**config.mk**
```make
export PLATFORM = ihp-sg13g2
export DESIGN_NAME = load_store_unit
export DESIGN_NICKNAME = d
export VERILOG_FILES = /design/src/rtl/load_store_unit.sv
export SDC_FILE = /design/constraint.sdc
export NUM_CORES = 1
export LEC_CHECK = 0
export ABC_AREA = 1
export BUFFER_PORTS_ARGS = -buffer_cell sg13g2_buf_1
export CAP_MARGIN = 30
export CELL_PAD_IN_SITES_DETAIL_PLACEMENT = 0
export CELL_PAD_IN_SITES_GLOBAL_PLACEMENT = 1
export CORE_UTILIZATION = 43
export DETAILED_ROUTE_END_ITERATION = 6
export GPL_ROUTABILITY_DRIVEN = 0
export PLACE_DENSITY_LB_ADDON = 0.1
export SLEW_MARGIN = 20
export SYNTH_ARGS = -nofsm -noshare
export SYNTH_HDL_FRONTEND = slang
export SYNTH_SLANG_ARGS = --single-unit
```
**constraint.sdc**
```tcl
create_clock -name clk -period 2.7 [get_ports clk]
set_input_delay 0.54 -clock clk [delete_from_list [all_inputs] [get_ports clk]]
set_output_delay 0.54 -clock clk [all_outputs]
set_load 0.05 [all_outputs]
```
**src/rtl/load_store_unit.sv**
```systemverilog
// load_store_unit: byte/halfword/word load-store sequencer in front of a word-only data memory.
// Sub-word stores are done as read-modify-write.
module load_store_unit #(
  parameter int ADDR_BITS = 10
) (
  input  logic        clk,
  input  logic        rst_n,
  input  logic        req_valid,
  input  logic        req_write,
  input  logic [1:0]  req_size,
  input  logic        req_unsigned,
  input  logic [31:0] req_addr,
  input  logic [31:0] req_wdata,
  output logic        busy,
  output logic        resp_valid,
  output logic [31:0] resp_rdata,
  output logic        misalign,
  output logic [31:0] mem_addr,
  output logic [31:0] mem_wdata,
  output logic        mem_read,
  output logic        mem_write,
  input  logic [31:0] mem_rdata
);
  typedef enum logic [1:0] {IDLE, RD, RSP, WR} state_t;
  state_t state_q, state_d;
  logic [ADDR_BITS-1:0] addr_q, addr_d;
  logic [1:0] off_q, off_d, size_q, size_d;
  logic uns_q, uns_d, write_q, write_d, rv_q, rv_d, mis_q, mis_d;
  logic [15:0] wdat_q, wdat_d, lane;
  logic [31:0] wdata_q, wdata_d, rdata_q, rdata_d, ext, mask, merged;
  logic bad, word_st;
  logic unused_addr;
  assign unused_addr = ^req_addr[31:ADDR_BITS+2];
  always_comb begin
    bad = req_size == 2'b11 || (req_size == 2'b01 && req_addr[0]) || (req_size == 2'b10 && req_addr[1:0] != 2'b00);
    word_st = req_write && req_size == 2'b10;
    lane = 16'(mem_rdata >> {off_q, 3'b000});
    ext = size_q == 2'b00 ? {{24{~uns_q & lane[7]}}, lane[7:0]} :
          size_q == 2'b01 ? {{16{~uns_q & lane[15]}}, lane} : mem_rdata;
    // bits of wdat_q beyond the addressed lane(s) are shifted out or masked off
    mask = (size_q == 2'b00 ? 32'h0000_00ff : 32'h0000_ffff) << {off_q, 3'b000};
    merged = (mem_rdata & ~mask) | (({16'b0, wdat_q} << {off_q, 3'b000}) & mask);
    state_d = state_q;
    addr_d = addr_q;
    off_d = off_q;
    size_d = size_q;
    uns_d = uns_q;
    write_d = write_q;
    wdat_d = wdat_q;
    wdata_d = wdata_q;
    rdata_d = rdata_q;
    rv_d = 1'b0;
    mis_d = 1'b0;
    case (state_q)
      IDLE: if (req_valid) begin
        mis_d = bad;
        if (!bad) begin
          addr_d = req_addr[ADDR_BITS+1:2];
          off_d = req_addr[1:0];
          size_d = req_size;
          uns_d = req_unsigned;
          write_d = req_write;
          wdat_d = req_wdata[15:0];
          wdata_d = word_st ? req_wdata : wdata_q;
          state_d = word_st ? WR : RD;
        end
      end
      RD: state_d = RSP;
      RSP: begin
        state_d = write_q ? WR : IDLE;
        wdata_d = write_q ? merged : wdata_q;
        rdata_d = write_q ? rdata_q : ext;
        rv_d = !write_q;
      end
      default: begin
        state_d = IDLE;
        rdata_d = '0;
        rv_d = 1'b1;
      end
    endcase
  end
  always_ff @(posedge clk or negedge rst_n)
    if (!rst_n) begin
      state_q <= IDLE;
      addr_q <= '0;
      off_q <= '0;
      size_q <= '0;
      uns_q <= 1'b0;
      write_q <= 1'b0;
      wdat_q <= '0;
      wdata_q <= '0;
      rdata_q <= '0;
      rv_q <= 1'b0;
      mis_q <= 1'b0;
    end else begin
      state_q <= state_d;
      addr_q <= addr_d;
      off_q <= off_d;
      size_q <= size_d;
      uns_q <= uns_d;
      write_q <= write_d;
      wdat_q <= wdat_d;
      wdata_q <= wdata_d;
      rdata_q <= rdata_d;
      rv_q <= rv_d;
      mis_q <= mis_d;
    end
  assign busy = state_q != IDLE;
  assign mem_read = state_q == RD;
  assign mem_write = state_q == WR;
  assign resp_valid = rv_q;
  assign misalign = mis_q;
  assign resp_rdata = rdata_q;
  assign mem_wdata = wdata_q;
  assign mem_addr = {{(32-ADDR_BITS){1'b0}}, addr_q};
endmodule
```
==> results.sh, run 1 <==
export IMPL_globalRouteOverflowTotal=0
export IMPL_clock_sink_count=100
export IMPL_fin_hold_ws_ns=0.290
export IMPL_rsz_0062_raised_after_global_routing="false"
export IMPL_failing_checks="max-fanout violations"
export IMPL_antenna_found_initial=0
export IMPL_io_pins=204
export IMPL_place_port_buffers=161
export IMPL_detail_route_iter0_violations=266
export IMPL_postSynthCellCount=804
export IMPL_antenna_left=0
export IMPL_crit_chain="buf_1 > inv_1 > a21oi_1 > nor2_2 > nor2_1 > nor2_2 > inv_8 > buf_1 > buf_1 > nor2_1 > nand2_1 > nand2_1"
export IMPL_ys_dominant_reg_cell="sg13g2_dfrbpq_1"
export IMPL_crit_arrival_ns=1.74
export IMPL_timing_rr_end="resp_rdata[17]$_DFFE_PN0P_"
export IMPL_pwr_density_cell_nw_per_um2=603
export IMPL_kind_of_end_point_of_the_critical_path="flip-flop"
export IMPL_worst_r2r_startpoint="off_q[0]$_DFFE_PN0P_"
export IMPL_place_area_um2=12100
export IMPL_hpwlAfterDp_mm=22.2
export IMPL_tap_cell_count=0
export IMPL_drive_gt1_frac=0.0834
export IMPL_core_region_area_um2=25400
export IMPL_cp_max_fo=8
export IMPL_clk_pin_slew_worst_setup_hold_paths_ns=0.03
export IMPL_syn_to_final_growth_pct=16.5
export IMPL_die_y_um=195
export IMPL_die_x_um=195
export IMPL_fin_area_um2=12900
export IMPL_timing_hold_violations_final=0
export IMPL_min_path_cells=2
export IMPL_crit_required_ns=2.89
export IMPL_std_cell_rows=42
export IMPL_final_max_slew_violation_count=0
export IMPL_total_power_mw=7.77
export IMPL_post_cts_setup_buffer_count=0
export IMPL_finalCriticalPeriod_ns=1.56
export IMPL_fanout_violations=1
export IMPL_crit_path_frequent_cell="sg13g2_buf_1"
export IMPL_static_leakage_power_nw=837
export IMPL_clock_network_latency_to_the_later_pin_of_the_worst_skew_pair_ns=0.30
export IMPL_drc_errors=0
export IMPL_fp_dieArea_um2=38200
export IMPL_final_setup_violation_count=0
export IMPL_slowest_delay_ns=0.23
export IMPL_finish_net_count=1112
export IMPL_drt_vias_per_instance=5.57
export IMPL_numCtsBuffers=17
export IMPL_period_share=0.576
export IMPL_status="finished with violations"
export IMPL_finished_core_util=0.508
export IMPL_max_cap_violations=0
export IMPL_grt_first_pass_wirelength_mm=40.7
export IMPL_fillers=1545
export IMPL_timing_hold_worst_class="reg2reg"
export IMPL_max_clock_freq_ghz=0.643
export IMPL_synth_seq_area_share=0.443
export IMPL_timing_reg2reg_worst_path_depth=10
export IMPL_layout_cells_most_common="sg13g2_nand2_1"
export IMPL_clockBufferDepth=2
export IMPL_peak_ir_drop_on_the_vdd_network_mv=7.62
export IMPL_fin_setup_tns_ns=0
export IMPL_synth_distinct_cells=26
export IMPL_worst_path_max_delay_cell="sg13g2_nor2_2"
export IMPL_htreeDepth=4
export IMPL_insertedDiodeCount=0
export IMPL_setup_worst_path_end="mem_wdata[17]$_DFFE_PN0P_"
export IMPL_startpoint="req_size[1]"
export IMPL_detail_route_wl_per_cell_um=26.0
export IMPL_cts_root_buf="sg13g2_buf_8"
export IMPL_cts_hold_buffers_added=0
export IMPL_worst_slew_margin_rel=0.887
export IMPL_yosys_register_bits=100
export IMPL_yosys_warnings=1
export IMPL_synthesis_area_per_instance_um2=13.8
export IMPL_layout_common_cells="sg13g2_nand2_1 (277), sg13g2_buf_1 (226), sg13g2_dfrbpq_1 (100)"
export IMPL_worst_setup_path_type="in2reg"
export IMPL_mappedNetlistArea_um2=11100
export IMPL_routed_wl_mm=26.5
export IMPL_yosysTopAreaCellShare=0.443
export IMPL_timing_worst_slew_pin_value_ns=0.283
export IMPL_first_global_vias=6006
export IMPL_post_cts_resize_count=0
export IMPL_tritoncts="built"
export IMPL_detailroute_via_count=5675
export IMPL_start_util=0.436
export IMPL_worst_r2r_setup_slack_ns=1.15
export IMPL_global_router_s_overall_resource_usage=0.0936
export IMPL_timing_clock_skew_ns=0.00598
export IMPL_crit_path_start_kind="input port"
export IMPL_grt_max_degree=17
export IMPL_post_synth_main_area_contributors="sg13g2_dfrbpq_1 (44%), sg13g2_nand2_1 (18%), sg13g2_nand3_1 (5.2%)"
export IMPL_drt_first_pass_iters=5
export IMPL_synthDominantAreaCellType="sg13g2_dfrbpq_1"
==> layer usage <==
metal | wire length [µm] | up-vias | GRT usage
Metal2 | 13100 | 2562 | 0.223
Metal3 | 12700 | 128 | 0.157
Metal5 | 2 | - | 0
Metal4 | 781 | 2 | 0.000811
Metal1 | - | 2983 | -
==> cell usage after synthesis (2+ instances only) <==
cell	number
sg13g2_inv_1	73
sg13g2_buf_1	34
sg13g2_a22oi_1	18
sg13g2_mux2_1	20
sg13g2_buf_8	10
sg13g2_nand2b_1	22
sg13g2_nand2_1	277
sg13g2_a21oi_1	34
sg13g2_buf_2	10
sg13g2_nand3b_1	2
sg13g2_nor2_1	16
sg13g2_o21ai_1	47
sg13g2_nand2_2	37
sg13g2_buf_4	7
sg13g2_nand3_1	63
sg13g2_nor2_2	17
sg13g2_inv_4	3
sg13g2_buf_16	3
sg13g2_inv_2	4
sg13g2_inv_8	2
sg13g2_dfrbpq_1	100
==> stage by stage <==
stage,cells,setup WS (ns)
global route,1019,0.959
finish,1019,1.14
global placement,990,0.860
floorplan,825,1.40
detailed placement,990,0.838
CTS,1019,1.13
==> layout make-up <==
class | instances | area [µm²] | area share
clock buffers | 17 | 749 | 0.0582
clock inverters | 12 | 65.3 | 0.00507
inverters | 82 | 495 | 0.0384
multi-input cells | 557 | 4850 | 0.376
flip-flops and latches | 100 | 4900 | 0.380
tie cells | 22 | 160 | 0.0124
repair buffers | 229 | 1670 | 0.129
==> sequential cells by signal, indices dropped and copies added, names as in the netlist, 2 cells and up <==
register / cells
addr_q: 10
resp_rdata: 32
wdat_q: 16
off_q: 2
size_q: 2
state_q: 2
mem_wdata: 32
==> report_power, final <==
part / switching [mW] / internal (mW) / total (mW)
registers: 0.269 / 2.90 / 3.17
clock network: 0.452 / 0.901 / 1.35
logic: 2.30 / 0.947 / 3.25
==> cell families (layout without fill, tap and decap cells) <==
| group | after synthesis | in the layout | synth area share |
|---|---|---|---|
| compound gates | 100 | 100 | 0.0854 |
| flops | 100 | 100 | 0.443 |
| other cells | 1 | 22 | 0.000656 |
| mux | 20 | 20 | 0.0328 |
| simple gates | 437 | 437 | 0.320 |
| buf+inv | 146 | 340 | 0.118 |
==> worst min-delay path by stage <==
| stage | to | start | slack [ns] |
|---|---|---|---|
| final | mem_wdata[23]$_DFFE_PN0P_ | mem_wdata[23]$_DFFE_PN0P_ | 0.29 |
| after global routing | mem_wdata[21]$_DFFE_PN0P_ | mem_wdata[21]$_DFFE_PN0P_ | 0.30 |
| after floorplan | wdat_q[10]$_DFFE_PN0P_ | wdat_q[10]$_DFFE_PN0P_ | 0.28 |
| after global placement | mem_wdata[27]$_DFFE_PN0P_ | mem_wdata[27]$_DFFE_PN0P_ | 0.28 |
| after CTS | mem_wdata[12]$_DFFE_PN0P_ | mem_wdata[12]$_DFFE_PN0P_ | 0.29 |
| after detailed placement | mem_wdata[12]$_DFFE_PN0P_ | mem_wdata[12]$_DFFE_PN0P_ | 0.28 |
==> critical path: cells and delay by family <==
family / cells / cell delay (ns)
AO/OA/AOI/OAI: 1 / 0.08
buffers and inverters: 5 / 0.52
AND/OR/NAND/NOR: 6 / 0.59
No activity file was read; power rests on OpenSTA's default activity.
==> run 2: changes to the inputs <==
--- a/config.mk
+++ b/config.mk
@@ -10,7 +10,7 @@
 export CAP_MARGIN = 30
 export CELL_PAD_IN_SITES_DETAIL_PLACEMENT = 0
 export CELL_PAD_IN_SITES_GLOBAL_PLACEMENT = 1
-export CORE_UTILIZATION = 43
+export CORE_UTILIZATION = 40
 export DETAILED_ROUTE_END_ITERATION = 6
 export GPL_ROUTABILITY_DRIVEN = 0
 export PLACE_DENSITY_LB_ADDON = 0.1
==> constraint.sdc (replaced) <==
create_clock -name clk -period 1.55 [get_ports clk]
set_input_delay 0.31 -clock clk [delete_from_list [all_inputs] [get_ports clk]]
set_output_delay 0.31 -clock clk [all_outputs]
set_load 0.05 [all_outputs]
==> results.sh, run 2 (synthesis results as in run 1) <==
export IMPL_cts_hold_buffers_added=0
export IMPL_fin_setup_tns_ns=0
export IMPL_worst_slew_margin_rel=0.896
export IMPL_antenna_found_initial=0
export IMPL_clock_sink_count=100
export IMPL_grt_max_degree=17
export IMPL_fanout_violations=1
export IMPL_max_cap_violations=0
export IMPL_status="finished with violations"
export IMPL_detail_route_wl_per_cell_um=27.0
export IMPL_max_clock_freq_ghz=0.710
export IMPL_globalRouteOverflowTotal=0
export IMPL_routed_wl_mm=27.8
export IMPL_timing_clock_skew_ns=0.00720
export IMPL_core_region_area_um2=26900
export IMPL_clk_pin_slew_worst_setup_hold_paths_ns=0.03
export IMPL_crit_arrival_ns=1.59
export IMPL_fillers=1709
export IMPL_tritoncts="built"
export IMPL_syn_to_final_growth_pct=18.0
export IMPL_peak_ir_drop_on_the_vdd_network_mv=21.9
export IMPL_detailroute_via_count=5632
export IMPL_crit_required_ns=1.74
export IMPL_post_place_ws_ns=0.143
export IMPL_rsz_0062_raised_after_global_routing="false"
export IMPL_finalCriticalPeriod_ns=1.41
export IMPL_worst_setup_path_type="reg2reg"
export IMPL_clock_network_latency_to_the_later_pin_of_the_worst_skew_pair_ns=0.31
export IMPL_timing_hold_worst_class="in2reg"
export IMPL_p_seq_frac=0.403
export IMPL_power_frac_comb=0.423
export IMPL_finish_net_count=1125
export IMPL_final_max_slew_violation_count=0
export IMPL_worst_r2r_setup_slack_ns=0.14
export IMPL_die_y_um=201
export IMPL_die_x_um=201
export IMPL_drc_errors=0
export IMPL_kind_of_end_point_of_the_critical_path="flip-flop"
export IMPL_fp_dieArea_um2=40500
export IMPL_htreeDepth=4
export IMPL_timing_hold_violations_final=0
export IMPL_crit_path_start_kind="flip-flop"
export IMPL_swShare=0.390
export IMPL_hpwlAfterDp_mm=23.1
export IMPL_clock_power_share=0.174
export IMPL_post_cts_resize_count=0
export IMPL_static_leakage_power_nw=915
export IMPL_timing_worst_slew_pin_value_ns=0.261
export IMPL_place_port_buffers=161
export IMPL_drt_vias_per_instance=5.46
export IMPL_numCtsBuffers=17
export IMPL_detail_route_iter0_violations=282
export IMPL_antenna_left=0
export IMPL_insertedDiodeCount=0
export IMPL_pwr_density_cell_nw_per_um2=1050
export IMPL_cts_root_buf="sg13g2_buf_8"
export IMPL_drive_gt1_frac=0.0940
export IMPL_first_global_vias=6179
export IMPL_post_cts_setup_buffer_count=0
export IMPL_failing_checks="max-fanout violations"
export IMPL_drt_first_pass_iters=4
export IMPL_std_cell_rows=43
export IMPL_final_setup_violation_count=0
export IMPL_layout_common_cells="sg13g2_nand2_1 (277), sg13g2_buf_1 (227), sg13g2_dfrbpq_1 (100)"
export IMPL_intPower_mw=8.36
export IMPL_cp_max_fo=8
export IMPL_global_router_s_overall_resource_usage=0.0925
export IMPL_grt_first_pass_wirelength_mm=41.9
export IMPL_period_share=0.908
export IMPL_clockBufferDepth=2
export IMPL_tap_cell_count=0
export IMPL_io_pins=204
export IMPL_layout_cells_most_common="sg13g2_nand2_1"
export IMPL_switchingPower_mw=5.33
export IMPL_total_power_mw=13.7
export IMPL_start_util=0.411
export IMPL_final_setup_worst_slack_ns=0.142
==> run 2: cell types whose count changed in the layout (fill, tap and decap cells not counted) <==
cell,delta
sg13g2_buf_2,+7
sg13g2_buf_8,+3
sg13g2_buf_4,+2
sg13g2_buf_1,+1
==> run 2: area by class of cell <==
cell class	instances	area, µm²	share of cell area
sequential	100	4900	0.375
multi-input combinational	557	4850	0.371
timing repair buffer	242	1840	0.141
clock buffer	17	749	0.0574
inverter	82	495	0.0379
tie	22	160	0.0122
clock inverter	12	65.3	0.00500
==> run 2: power groups by stage <==
stage | clock (mW) | combinational [mW] | sequential (mW)
floorplan | 0 | 3.35 | 6.71
global placement | 0 | 5.75 | 5.52
detailed placement | 0 | 5.83 | 5.55
CTS | 2.44 | 5.85 | 5.53
global route | 2.53 | 6.39 | 5.61
finish | 2.39 | 5.79 | 5.51
==> run 2: final timing paths <==
check,start,to,cells after the start
max,off_q[1]$_DFFE_PN0P_,resp_rdata[27]$_DFFE_PN0P_,9
min,req_addr[7],addr_q[5]$_DFFE_PN0P_,2
max reg2reg,off_q[1]$_DFFE_PN0P_,resp_rdata[27]$_DFFE_PN0P_,9
min reg2reg,mem_wdata[14]$_DFFE_PN0P_,mem_wdata[14]$_DFFE_PN0P_,2
max in group asynchronous,rst_n,mem_wdata[7]$_DFFE_PN0P_,3
min in group asynchronous,rst_n,resp_rdata[18]$_DFFE_PN0P_,2
==> run 2: stage by stage <==
step                      area [µm²]   util  std cells  hold WS, ns
after global routing           13100  0.485       1032        0.163
after floorplan                11200      -        825        0.279
after CTS                      13100  0.485       1032        0.165
final                          13100  0.485       1032        0.196
after detailed placement       12200  0.455       1003        0.285
after global placement         12200  0.455       1003        0.281
==> run 2: metal layers <==
layer   vias up  global-route usage  wire, µm
Metal1     3014                   -         -
Metal2     2519               0.216     13900
Metal3       99               0.159     13400
Metal4        0            0.000221       556
Metal5        -                   0         0
==> run 2: worst max-delay path: stages (launching register included) <==
cell and delay [ns]:
sg13g2_dfrbpq_1 0.30, sg13g2_buf_1 0.14, sg13g2_buf_1 0.17, sg13g2_nand3_1 0.12
sg13g2_nand2_1 0.18, sg13g2_buf_1 0.16, sg13g2_a21oi_1 0.10, sg13g2_nand2_2 0.04
sg13g2_nand2_2 0.05, sg13g2_nand2_2 0.03
==> run 3: changes to the inputs <==
--- a/config.mk
+++ b/config.mk
@@ -13,7 +13,7 @@
 export CORE_UTILIZATION = 40
 export DETAILED_ROUTE_END_ITERATION = 6
 export GPL_ROUTABILITY_DRIVEN = 0
-export PLACE_DENSITY_LB_ADDON = 0.1
+export PLACE_DENSITY_LB_ADDON = 0.08
 export SLEW_MARGIN = 20
 export SYNTH_ARGS = -nofsm -noshare
 export SYNTH_HDL_FRONTEND = slang
==> results.sh, run 3 (synthesis results as in run 1) <==
export IMPL_routed_wl_mm=27.4
export IMPL_cts_root_buf="sg13g2_buf_8"
export IMPL_crit_path_start_kind="flip-flop"
export IMPL_crit_arrival_ns=1.58
export IMPL_tritoncts="built"
export IMPL_final_max_slew_violation_count=0
export IMPL_post_cts_resize_count=0
export IMPL_failing_checks="max-fanout violations"
export IMPL_grt_first_pass_wirelength_mm=41.1
export IMPL_pwr_density_cell_nw_per_um2=1050
export IMPL_antenna_found_initial=0
export IMPL_max_cap_violations=0
export IMPL_timing_worst_slew_pin_value_ns=0.249
export IMPL_hpwlAfterDp_mm=23.1
export IMPL_worst_slew_margin_rel=0.901
export IMPL_antenna_left=0
export IMPL_detail_route_wl_per_cell_um=26.6
export IMPL_rsz_0062_raised_after_global_routing="false"
export IMPL_htreeDepth=4
export IMPL_timing_hold_violations_final=0
export IMPL_worst_path_max_delay_cell="sg13g2_dfrbpq_1"
export IMPL_crit_path_frequent_cell="sg13g2_nand2_2"
export IMPL_drt_first_pass_iters=4
export IMPL_post_cts_setup_buffer_count=0
export IMPL_globalRouteOverflowTotal=0
export IMPL_max_clock_freq_ghz=0.722
export IMPL_core_region_area_um2=26900
export IMPL_fillers=1696
export IMPL_static_leakage_power_nw=918
export IMPL_timing_hold_worst_class="in2reg"
export IMPL_finalCriticalPeriod_ns=1.38
export IMPL_globalRoutemetal4Util=0.000772
export IMPL_slowest_delay_ns=0.29
export IMPL_std_cell_rows=43
export IMPL_worst_setup_path_type="reg2reg"
export IMPL_tap_cell_count=0
export IMPL_die_y_um=201
export IMPL_final_setup_violation_count=0
export IMPL_insertedDiodeCount=0
export IMPL_peak_ir_drop_on_the_vdd_network_mv=25.5
export IMPL_crit_chain="buf_2 > nor2_2 > nand2_2 > nand3_1 > nand3b_1 > buf_1 > buf_2 > nand2_2 > nand2_2 > nand2_2"
export IMPL_numCtsBuffers=17
export IMPL_clockBufferDepth=2
export IMPL_first_global_vias=5972
export IMPL_cp_max_fo=8
export IMPL_grt_busiest_layer="Metal2"
export IMPL_drive_gt1_frac=0.100
export IMPL_drt_vias_per_instance=5.52
export IMPL_metal2_track_usage_gr=0.217
export IMPL_period_share=0.893
export IMPL_clock_sink_count=100
export IMPL_place_port_buffers=161
export IMPL_cts_hold_buffers_added=0
export IMPL_fp_dieArea_um2=40500
export IMPL_dominant_delay_contributor_by_cell_family_on_the_critical_path="buffers and inverters"
export IMPL_detail_route_iter0_violations=267
export IMPL_fanout_violations=1
export IMPL_status="finished with violations"
export IMPL_total_power_mw=13.6
export IMPL_grt_max_degree=17
export IMPL_timing_clock_skew_ns=0.0256
export IMPL_fin_setup_tns_ns=0
export IMPL_start_util=0.411
export IMPL_crit_required_ns=1.75
export IMPL_layout_cells_most_common="sg13g2_nand2_1"
export IMPL_clk_pin_slew_worst_setup_hold_paths_ns=0.03
export IMPL_finish_net_count=1123
export IMPL_syn_to_final_growth_pct=17.9
export IMPL_drc_errors=0
export IMPL_kind_of_end_point_of_the_critical_path="flip-flop"
export IMPL_metal3_capacity_usage_during_global_routing=0.155
export IMPL_critPathBufInv=3
export IMPL_io_pins=204
export IMPL_detailroute_via_count=5685
export IMPL_fin_hold_ws_ns=0.191
export IMPL_global_router_s_overall_resource_usage=0.0915
export IMPL_clock_network_latency_to_the_later_pin_of_the_worst_skew_pair_ns=0.31
export IMPL_layout_common_cells="sg13g2_nand2_1 (277), sg13g2_buf_1 (219), sg13g2_dfrbpq_1 (100)"
export IMPL_die_x_um=201
-- run 3: cell count changes in the layout (fill, tap and decap cells not counted) --
cell / previous run / this run
sg13g2_buf_8: 4 / 3
sg13g2_buf_1: 227 / 219
sg13g2_buf_2: 10 / 17
-- run 3: layer usage --
layer,part of all wire,vias up,routed length [µm]
Metal5,0,-,0
Metal1,-,3005,-
Metal3,0.47,113,13000
Metal4,0.024,0,667
Metal2,0.50,2567,13800
-- run 3: layout make-up --
class	count	area, µm²	share of cell area
Timing Repair Buffer	240	1820	0.140
Sequential cell	100	4900	0.376
Multi-Input combinational cell	557	4850	0.372
Inverter	82	495	0.0380
Tie cell	22	160	0.0122
Clock inverter	12	65.3	0.00501
Clock buffer	17	749	0.0575
-- run 3: path summary, 6_finish.rpt --
path                                                 from                    endpoint  slack (ns)  depth (start not counted)
worst max-delay path                 off_q[0]$_DFFE_PN0P_  resp_rdata[21]$_DFFE_PN0P_        0.17                         10
worst min register to register  mem_wdata[12]$_DFFE_PN0P_   mem_wdata[12]$_DFFE_PN0P_        0.29                          2
min in group asynchronous                           rst_n          misalign$_DFF_PN0_        0.30                          2
max in group asynchronous                           rst_n   mem_wdata[29]$_DFFE_PN0P_        0.78                          4
worst min-delay path                         req_unsigned           uns_q$_DFFE_PN0P_        0.19                          2
worst max register to register       off_q[0]$_DFFE_PN0P_  resp_rdata[21]$_DFFE_PN0P_        0.17                         10
-- run 3: power breakdown --
part | internal (mW) | total, mW | switching (mW)
Clock | 1.57 | 2.36 | 0.787
Sequential | 5.05 | 5.53 | 0.474
Combinational | 1.73 | 5.75 | 4.03
-- run 3: per-stage QoR --
stage / cell area, µm² / util / instances / setup slack, ns
after CTS: 13000 / 0.484 / 1030 / 0.156
after detailed placement: 12200 / 0.454 / 1001 / 0.124
after global placement: 12200 / 0.454 / 1001 / 0.162
final: 13000 / 0.484 / 1030 / 0.166
after floorplan: 11200 / - / 825 / 0.477
after global routing: 13000 / 0.484 / 1030 / 0.0905
-- run 3: worst register-to-register path, stage delays in order, from the launching register on --
cell and delay (ns):
sg13g2_dfrbpq_1 0.29, sg13g2_buf_2 0.18, sg13g2_nor2_2 0.10, sg13g2_nand2_2 0.04, sg13g2_nand3_1 0.10, sg13g2_nand3b_1 0.07, sg13g2_buf_1 0.16, sg13g2_buf_2 0.20
sg13g2_nand2_2 0.08, sg13g2_nand2_2 0.04, sg13g2_nand2_2 0.04
